### src/rtl/lock_scheduler.sv
// Canal lock sequencer: arbitrates arrival/departure passages and sequences the gates and water level.
// Optional feature macro LOCK_HOLD_EN adds a hold input that freezes the open-gate timer.
module lock_scheduler #(
    parameter int unsigned LEVEL_MAX   = 7,
    parameter int unsigned GATE_CYCLES = 4
) (
    input  logic                           clk,
    input  logic                           reset,
    input  logic                           arr_req,
    input  logic                           dept_req,
`ifdef LOCK_HOLD_EN
    input  logic                           hold,
`endif
    output logic                           arr_grant,
    output logic                           dept_grant,
    output logic                           outer_open,
    output logic                           inner_open,
    output logic                           fill,
    output logic                           drain,
    output logic [$clog2(LEVEL_MAX+1)-1:0] water_level,
    output logic                           busy
);

    localparam int unsigned LW = $clog2(LEVEL_MAX + 1);
    localparam int unsigned TW = (GATE_CYCLES > 1) ? $clog2(GATE_CYCLES) : 1;
    localparam logic [LW-1:0] LVL_TOP  = LW'(LEVEL_MAX);
    localparam logic [TW-1:0] TMR_LAST = TW'(GATE_CYCLES - 1);

    typedef enum logic [2:0] {
        S_IDLE,
        S_PREP,
        S_ENTRY_OPEN,
        S_LEVEL,
        S_EXIT_OPEN
    } state_t;

    state_t        state_q, state_n;
    logic          dir_q, dir_n;          // 0 = arrival, 1 = departure
    logic [TW-1:0] timer_q, timer_n;
    logic [LW-1:0] level_n;
    logic          arr_pend_q, arr_pend_n;
    logic          dept_pend_q, dept_pend_n;
    logic          eff_arr, eff_dept, take_dept;
    logic          hold_w;
    logic          arr_grant_n, dept_grant_n;
    logic          outer_open_n, inner_open_n, fill_n, drain_n, busy_n;

`ifdef LOCK_HOLD_EN
    assign hold_w = hold;
`else
    assign hold_w = 1'b0;
`endif

    // Next-state, water level, pending flags and registered-output decode
    always_comb begin
        state_n      = state_q;
        dir_n        = dir_q;
        timer_n      = timer_q;
        arr_pend_n   = arr_pend_q  | (arr_req  & (state_q != S_IDLE));
        dept_pend_n  = dept_pend_q | (dept_req & (state_q != S_IDLE));
        arr_grant_n  = 1'b0;
        dept_grant_n = 1'b0;
        eff_arr      = arr_req  | arr_pend_q;
        eff_dept     = dept_req | dept_pend_q;
        // Prefer the passage whose entry side already matches the water
        take_dept    = eff_dept & (~eff_arr | (water_level == LVL_TOP));

        level_n = water_level;
        if (fill && (water_level != LVL_TOP)) begin
            level_n = water_level + LW'(1);
        end else if (drain && (water_level != '0)) begin
            level_n = water_level - LW'(1);
        end

        case (state_q)
            S_IDLE: begin
                if (eff_arr | eff_dept) begin
                    dir_n   = take_dept;
                    timer_n = '0;
                    if (take_dept) begin
                        dept_grant_n = 1'b1;
                        dept_pend_n  = 1'b0;
                        state_n      = (water_level == LVL_TOP) ? S_ENTRY_OPEN : S_PREP;
                    end else begin
                        arr_grant_n = 1'b1;
                        arr_pend_n  = 1'b0;
                        state_n     = (water_level == '0) ? S_ENTRY_OPEN : S_PREP;
                    end
                end
            end
            S_PREP: begin
                if (level_n == (dir_q ? LVL_TOP : '0)) begin
                    state_n = S_ENTRY_OPEN;
                    timer_n = '0;
                end
            end
            S_ENTRY_OPEN: begin
                if (!hold_w) begin
                    if (timer_q == TMR_LAST) begin
                        state_n = S_LEVEL;
                    end else begin
                        timer_n = timer_q + TW'(1);
                    end
                end
            end
            S_LEVEL: begin
                if (level_n == (dir_q ? '0 : LVL_TOP)) begin
                    state_n = S_EXIT_OPEN;
                    timer_n = '0;
                end
            end
            S_EXIT_OPEN: begin
                if (!hold_w) begin
                    if (timer_q == TMR_LAST) begin
                        state_n = S_IDLE;
                    end else begin
                        timer_n = timer_q + TW'(1);
                    end
                end
            end
            default: begin
                state_n = S_IDLE;
            end
        endcase

        // Outer gate faces low water, inner gate faces high water
        busy_n       = (state_n != S_IDLE);
        outer_open_n = ((state_n == S_ENTRY_OPEN) & ~dir_n) | ((state_n == S_EXIT_OPEN) &  dir_n);
        inner_open_n = ((state_n == S_ENTRY_OPEN) &  dir_n) | ((state_n == S_EXIT_OPEN) & ~dir_n);
        fill_n       = ((state_n == S_PREP) &  dir_n) | ((state_n == S_LEVEL) & ~dir_n);
        drain_n      = ((state_n == S_PREP) & ~dir_n) | ((state_n == S_LEVEL) &  dir_n);
    end

    always_ff @(posedge clk or posedge reset) begin
        if (reset) begin
            state_q     <= S_IDLE;
            dir_q       <= 1'b0;
            timer_q     <= '0;
            arr_pend_q  <= 1'b0;
            dept_pend_q <= 1'b0;
            water_level <= '0;
            arr_grant   <= 1'b0;
            dept_grant  <= 1'b0;
            outer_open  <= 1'b0;
            inner_open  <= 1'b0;
            fill        <= 1'b0;
            drain       <= 1'b0;
            busy        <= 1'b0;
        end else begin
            state_q     <= state_n;
            dir_q       <= dir_n;
            timer_q     <= timer_n;
            arr_pend_q  <= arr_pend_n;
            dept_pend_q <= dept_pend_n;
            water_level <= level_n;
            arr_grant   <= arr_grant_n;
            dept_grant  <= dept_grant_n;
            outer_open  <= outer_open_n;
            inner_open  <= inner_open_n;
            fill        <= fill_n;
            drain       <= drain_n;
            busy        <= busy_n;
        end
    end

endmodule

### config.mk
export PLATFORM = ihp-sg13g2
export DESIGN_NAME = lock_scheduler
export DESIGN_NICKNAME = d
export VERILOG_FILES = /design/src/rtl/lock_scheduler.sv
export SDC_FILE = /design/constraint.sdc
export NUM_CORES = 1
export LEC_CHECK = 0
export ABC_AREA = 1
export BUFFER_PORTS_ARGS = -buffer_cell sg13g2_buf_4
export CAP_MARGIN = 20
export CORE_MARGIN = 24
export CORE_UTILIZATION = 37
export CTS_BUF_LIST = sg13g2_buf_8
export CTS_CLUSTER_SIZE = 7
export DETAILED_ROUTE_END_ITERATION = 12
export PLACE_DENSITY = 0.65
export SLEW_MARGIN = 20
export SYNTH_ARGS = -nofsm -noshare
export SYNTH_HDL_FRONTEND = slang
export SYNTH_SLANG_ARGS = --single-unit
### constraint.sdc
create_clock -name clk -period 4.08 [get_ports clk]
set_clock_uncertainty 0.2 [all_clocks]
set_input_delay 0.204 -clock clk [delete_from_list [all_inputs] [get_ports clk]]
set_output_delay 0.204 -clock clk [all_outputs]
set_load 0.02 [all_outputs]
* Yosys cells after proc, flatten, opt, wreduce, memory -nomap -nowiden *
Cells that the tools add are included.

operators by class
  reductions and logical operators = 10
  add/sub/neg operators = 3
  muxes and demuxes = 32
  bitwise gates (word level) = 23
  eq/ne operators = 17

operators with widths
  cell                                                                count
  3-bit 2-to-1 mux                                                    9
  3-bit one-hot mux with 5 select lines                               1
  1-bit 2-to-1 mux                                                    14
  2-bit 2-to-1 mux                                                    7
  3-bit by 2-bit == test with 1-bit output, second input constant     4
  1-bit bitwise AND                                                   11
  1-bit OR                                                            10
  3-bit == test, second input constant                                3
  3-bit nonzero test                                                  3
  2-bit inequality test, second input constant                        4
  2-bit one-hot mux with 4 select lines                               1
  3-bit by 1-bit == test with 1-bit output, second input constant     2
  3-bit == test                                                       2
  3-bit logical NOT                                                   2
  5-bit AND reduction                                                 1
  4-bit nonzero test                                                  1
  3-bit by 1-bit adder with 3-bit output, second input constant       1
  3-bit inequality test, second input constant                        1
  3-bit by 1-bit subtractor with 3-bit output, second input constant  1
  2-bit by 1-bit adder with 2-bit output, second input constant       1
  2-bit == test, second input constant                                1
  1-bit logical AND                                                   2
  1-bit NOT                                                           2
  2-bit OR reduction                                                  1

word-level totals
  register bits = 18
  word-level logic and storage cells = 98
  input bits = 4
  output and inout bits = 10

* Longest topological paths before layout *
  word-level depth = 10
  gate-level depth with buffers = 14
  gate-level depth less buffers = 14

* Least setup slack after synthesis *
OpenSTA, ideal clock, no wires.

  path kind = register to register
  from = register water_level[0]
  to = register drain
  data required time = 3.762 ns
  setup slack = 2.584 ns
  arrival = 1.178 ns
  period minus slack after synthesis = 1.496 ns
  setup time = 0.118 ns
  stages on the path, launching flop included = 12
  buffers on the path = 0
  cells stage by stage = dfrbpq_1 nand3_1 nand2_2 nand3_1 nand3_1 nand2_1 nand2_1 nand2_2 nand2_2 nor2b_1 nand3_1 nand2_1

between the ends
  word-level cells in the longest chain between the ends = 10
  elaborated cells between the ends (all ways) = 29
  those cells by class = add/sub: 2; eq/ne: 6; mux: 11; bitwise: 6; reduce/logical: 4

ends and longest elaborated chain
  what                                                                                                  RTL line  text
  from (decl)                                                                                           20        output logic [$clog2(LEVEL_MAX+1)-1:0] water_level,
  from (signal assigned)                                                                                155       water_level <= level_n;
  branches (longest 3 deep; another with 3-bit by 1-bit subtractor with 3-bit output)                   -
  3-bit 2-to-1 mux *                                                                                    69        if (fill && (water_level != LVL_TOP)) begin
  via level_n[1]                                                                                        40        logic [LW-1:0] level_n;
  3-bit == test, on equally long branches                                                               107, 92
  3-bit 2-to-1 mux, on equally long branches                                                            107, 92
  3-bit one-hot mux with 5 select lines *                                                               75        case (state_q)
  3-bit by 1-bit == test with 1-bit output or 3-bit by 2-bit == test with 1-bit output (tied branches)  131       drain_n = ((state_n == S_PREP) & ~dir_n) | ((state_n == S_LEVEL) & dir_n);
  1-bit bitwise AND                                                                                     131
  1-bit OR *                                                                                            131
  via drain_n                                                                                           46        logic outer_open_n, inner_open_n, fill_n, drain_n, busy_n;
  to (signal assigned)                                                                                  161       drain <= drain_n;
  to (decl)                                                                                             19        output logic drain,

Mark *: on every way through the listed nets, which the timed path passes.
A chain may end at the register's enable or synchronous reset.

* Final worst setup path *
  from = register water_level[0]
  to = register inner_open

between the ends
  word-level cells in the longest chain between the ends = 10
  elaborated cells between the ends (all ways) = 29
  those cells by class = add/sub: 2; eq/ne: 6; mux: 11; bitwise: 6; reduce/logical: 4

ends and longest elaborated chain
  what                                                                                 RTL line  text
  branches (longest 3 deep; another with 3-bit by 1-bit subtractor with 3-bit output)  -
  3-bit 2-to-1 mux *                                                                   69
  via level_n[1]                                                                       40
  3-bit == test, on equally long branches                                              107, 92
  3-bit 2-to-1 mux, on equally long branches                                           107, 92
  3-bit one-hot mux with 5 select lines *                                              75
  via state_n[1]                                                                       37        state_t state_q, state_n;
  3-bit by 2-bit == test with 1-bit output or 3-bit == test (tied branches)            129       inner_open_n = ((state_n == S_ENTRY_OPEN) & dir_n) | ((state_n == S_EXIT_OPEN) & ~dir_n);
  1-bit bitwise AND                                                                    129
  1-bit OR *                                                                           129
  via inner_open_n                                                                     46
  to (signal assigned)                                                                 159       inner_open <= inner_open_n;
  to (decl)                                                                            17        output logic inner_open,

Marked as above.

==> reports/summary.txt <==
status - finished clean
final number of setup-violating endpoints - 0
grt total ovfl - 0
CP startpoint kind - flip-flop
syn nets - 135
CTS Buf Count - 5
fin. max-slew vios - 0
max frequency - 568 MHz
path type of the worst setup path - flip-flop to flip-flop
CTS tree - done
initial antenna violation count - 0
first-pass GRT wire length - 5400 um
final non-filler cell total - 153
post-route clock period utilization - 43.1%
flops & latches, synth - 18
Metal2 Routed Length - 1680 um
initial DRC count - 62
H-tree depth - 2
Metal4 WL - 137 um
total track usage - 3.54%
final WL - 3290 um
Routability Congestion - 0.509
DR WL/cell - 21.5 um
Multi-input gate area - 820 sq um
Hold/Removal Path Class - input pin to flip-flop
synth top area cells - dfrbpq_1, nand2_1, nand3_1
vias in the first global route - 930
PwrDens - 420 nW/um^2
min Tclk post-route - 1.76 ns
RSZ-0062 raised after global routing - no
post-route setup TNS - 0 ns
clock buffer depth - 2
first-pass detailed-route iteration total - 4
IO Count - 14
CP Max Fanout - 8
ant diodes - 0
post-layout util - 47.7%
worst IR drop on VDD - 0.00295 V
worst-skew pair later-pin latency - 0.14 ns
Via Count - 954
fill count - 282
Synth Flop Type - dfrbpq_1
largest net degree at the start of global routing - 9
Initial Util - 40.2%
ANT nets after route - 0
max_cap viols - 0
die area - 13900 sq um
Final WS setup - 2.32 ns
WL Metal3 - 1470 um
pre-CTS WS - 2.36 ns
Die Wd - 118 um
Die Ht - 118 um
I/O Buffers - 13
Mean Syn Cell Area - 13.7 sq um
n_taps - 0
Post-CTS Resized - 0
Worst EP required - 3.89 ns
Netlist cell types - 16
WHS - 0.0798 ns
Post-Syn Instances - 131
hold_buf cts - 0
Worst-path clk slew - 0.03 ns
placed cell count - 146
Storage cell area - 882 sq um
top-count cell post-synth - nand2_1
CTS Sinks - 18
Root Driver - buf_8
max-fanout violation count - 0
CP endpoint kind - flip-flop
setup bufs post-CTS - 0
core footprint - 4470 sq um
# nets final - 157
DP HPWL - 2600 um
synth cell count leaders - nand2_1, nand3_1, dfrbpq_1, inv_1
Post-route DRC - 0
share of layout cells above drive strength 1 - 14.4%
Layout area overhead - 18.4%
Post-Syn Area - 1800 sq um
area share of the largest cell type after synthesis - 49.0%
Leak Pwr - 155 nW
crit path DAT - 1.58 ns
actual slew at the worst max-slew pin - 0.285 ns
Max transition margin - 88.7%
DR vias/cell - 6.24
# rows - 17
area leader, netlist - dfrbpq_1
YS warnings - 1
sequential share of the synthesized area - 49.0%
Hold Fails Final Rpt - 0
[where the power goes]
part           switching [W]  total [W]  internal [W]
sequential         0.0000398   0.000391      0.000351
clock              0.0000497   0.000141     0.0000916
combinational       0.000223   0.000364      0.000141
[cells by family (layout without fill, tap and decap cells)]
| group | Yosys count | in the layout | synth area share (%) |
|---|---|---|---|
| buffers and inverters | 18 | 40 | 5.44 |
| flip-flops | 18 | 18 | 49.0 |
| AND/OR/NAND/NOR | 77 | 77 | 36.1 |
| AO/OA/AOI/OAI | 17 | 17 | 8.67 |
| XOR/XNOR | 1 | 1 | 0.806 |
[area by class of cell]
type / instances / share of cell area [%]
clock buffers: 5 / 5.53
clock inverters: 2 / 0.511
inverters: 18 / 4.60
multi-input cells: 95 / 38.5
flip-flops and latches: 18 / 41.4
repair buffers: 15 / 9.53
[final timing paths]
path | start | end | slack, ns | cells after the start
max | water_level[0]$_DFF_PP0_ | inner_open$_DFF_PP0_ | 2.32 | 11
min | dept_req | dept_pend_q$_DFF_PP0_ | 0.08 | 3
max reg2reg | water_level[0]$_DFF_PP0_ | inner_open$_DFF_PP0_ | 2.32 | 11
min reg2reg | timer_q[1]$_DFFE_PP0P_ | timer_q[1]$_DFFE_PP0P_ | 0.11 | 2
max in group asynchronous | reset | dept_pend_q$_DFF_PP0_ | 3.26 | 3
min in group asynchronous | reset | inner_open$_DFF_PP0_ | 0.11 | 2
[flip-flops by register name, summed over array words and instances, names as in the netlist]
| name | cells |
|---|---|
| timer_q | 2 |
| water_level | 3 |
| outer_open | 1 |
| dir_q | 1 |
| fill | 1 |
| dept_pend_q | 1 |
| dept_grant | 1 |
| arr_pend_q | 1 |
| busy | 1 |
| inner_open | 1 |
| drain | 1 |
| arr_grant | 1 |
| state_q | 3 |
[critical path, stage by stage (launching register included)]
cell and delay (ns):
dfrbpq_1 0.25, nand3_1 0.23, nand2_2 0.09, nand3_1 0.15, nand3_1 0.11, nand2_1 0.07
nand2_1 0.06, nand2_2 0.07, nand2_2 0.06, nand3_1 0.19, nand3_1 0.09, nand2_1 0.06
[metrics by stage]
stage,power (W),instance area (sq um)
2_1_floorplan,0.000640,1800
3_3_place_gp,0.000745,2000
3_5_place_dp,0.000755,2000
4_1_cts,0.000902,2130
5_1_grt,0.000960,2130
6_report,0.000896,2130
[metal layers]
metal	global-route usage, %	share of wire (%)	vias to the layer above
Metal1	-	-	489
Metal2	9.10	51	433
Metal3	5.47	45	32
Metal4	0	4.2	0
Metal5	0	0	-
[layout by cell type, fill, tap and decap left out, types with 3 or more instances in the layout]
master    instances
nand2_1          28
nand3_1          21
inv_1            20
dfrbpq_1         18
buf_4            13
nor2_1            8
a21oi_1           8
o21ai_1           8
buf_8             5
nand2_2           4
nand2b_1          4
nor3_1            4
nand4_1           3
nor2b_1           3
Note: power is estimated with default switching activity, not from simulation.
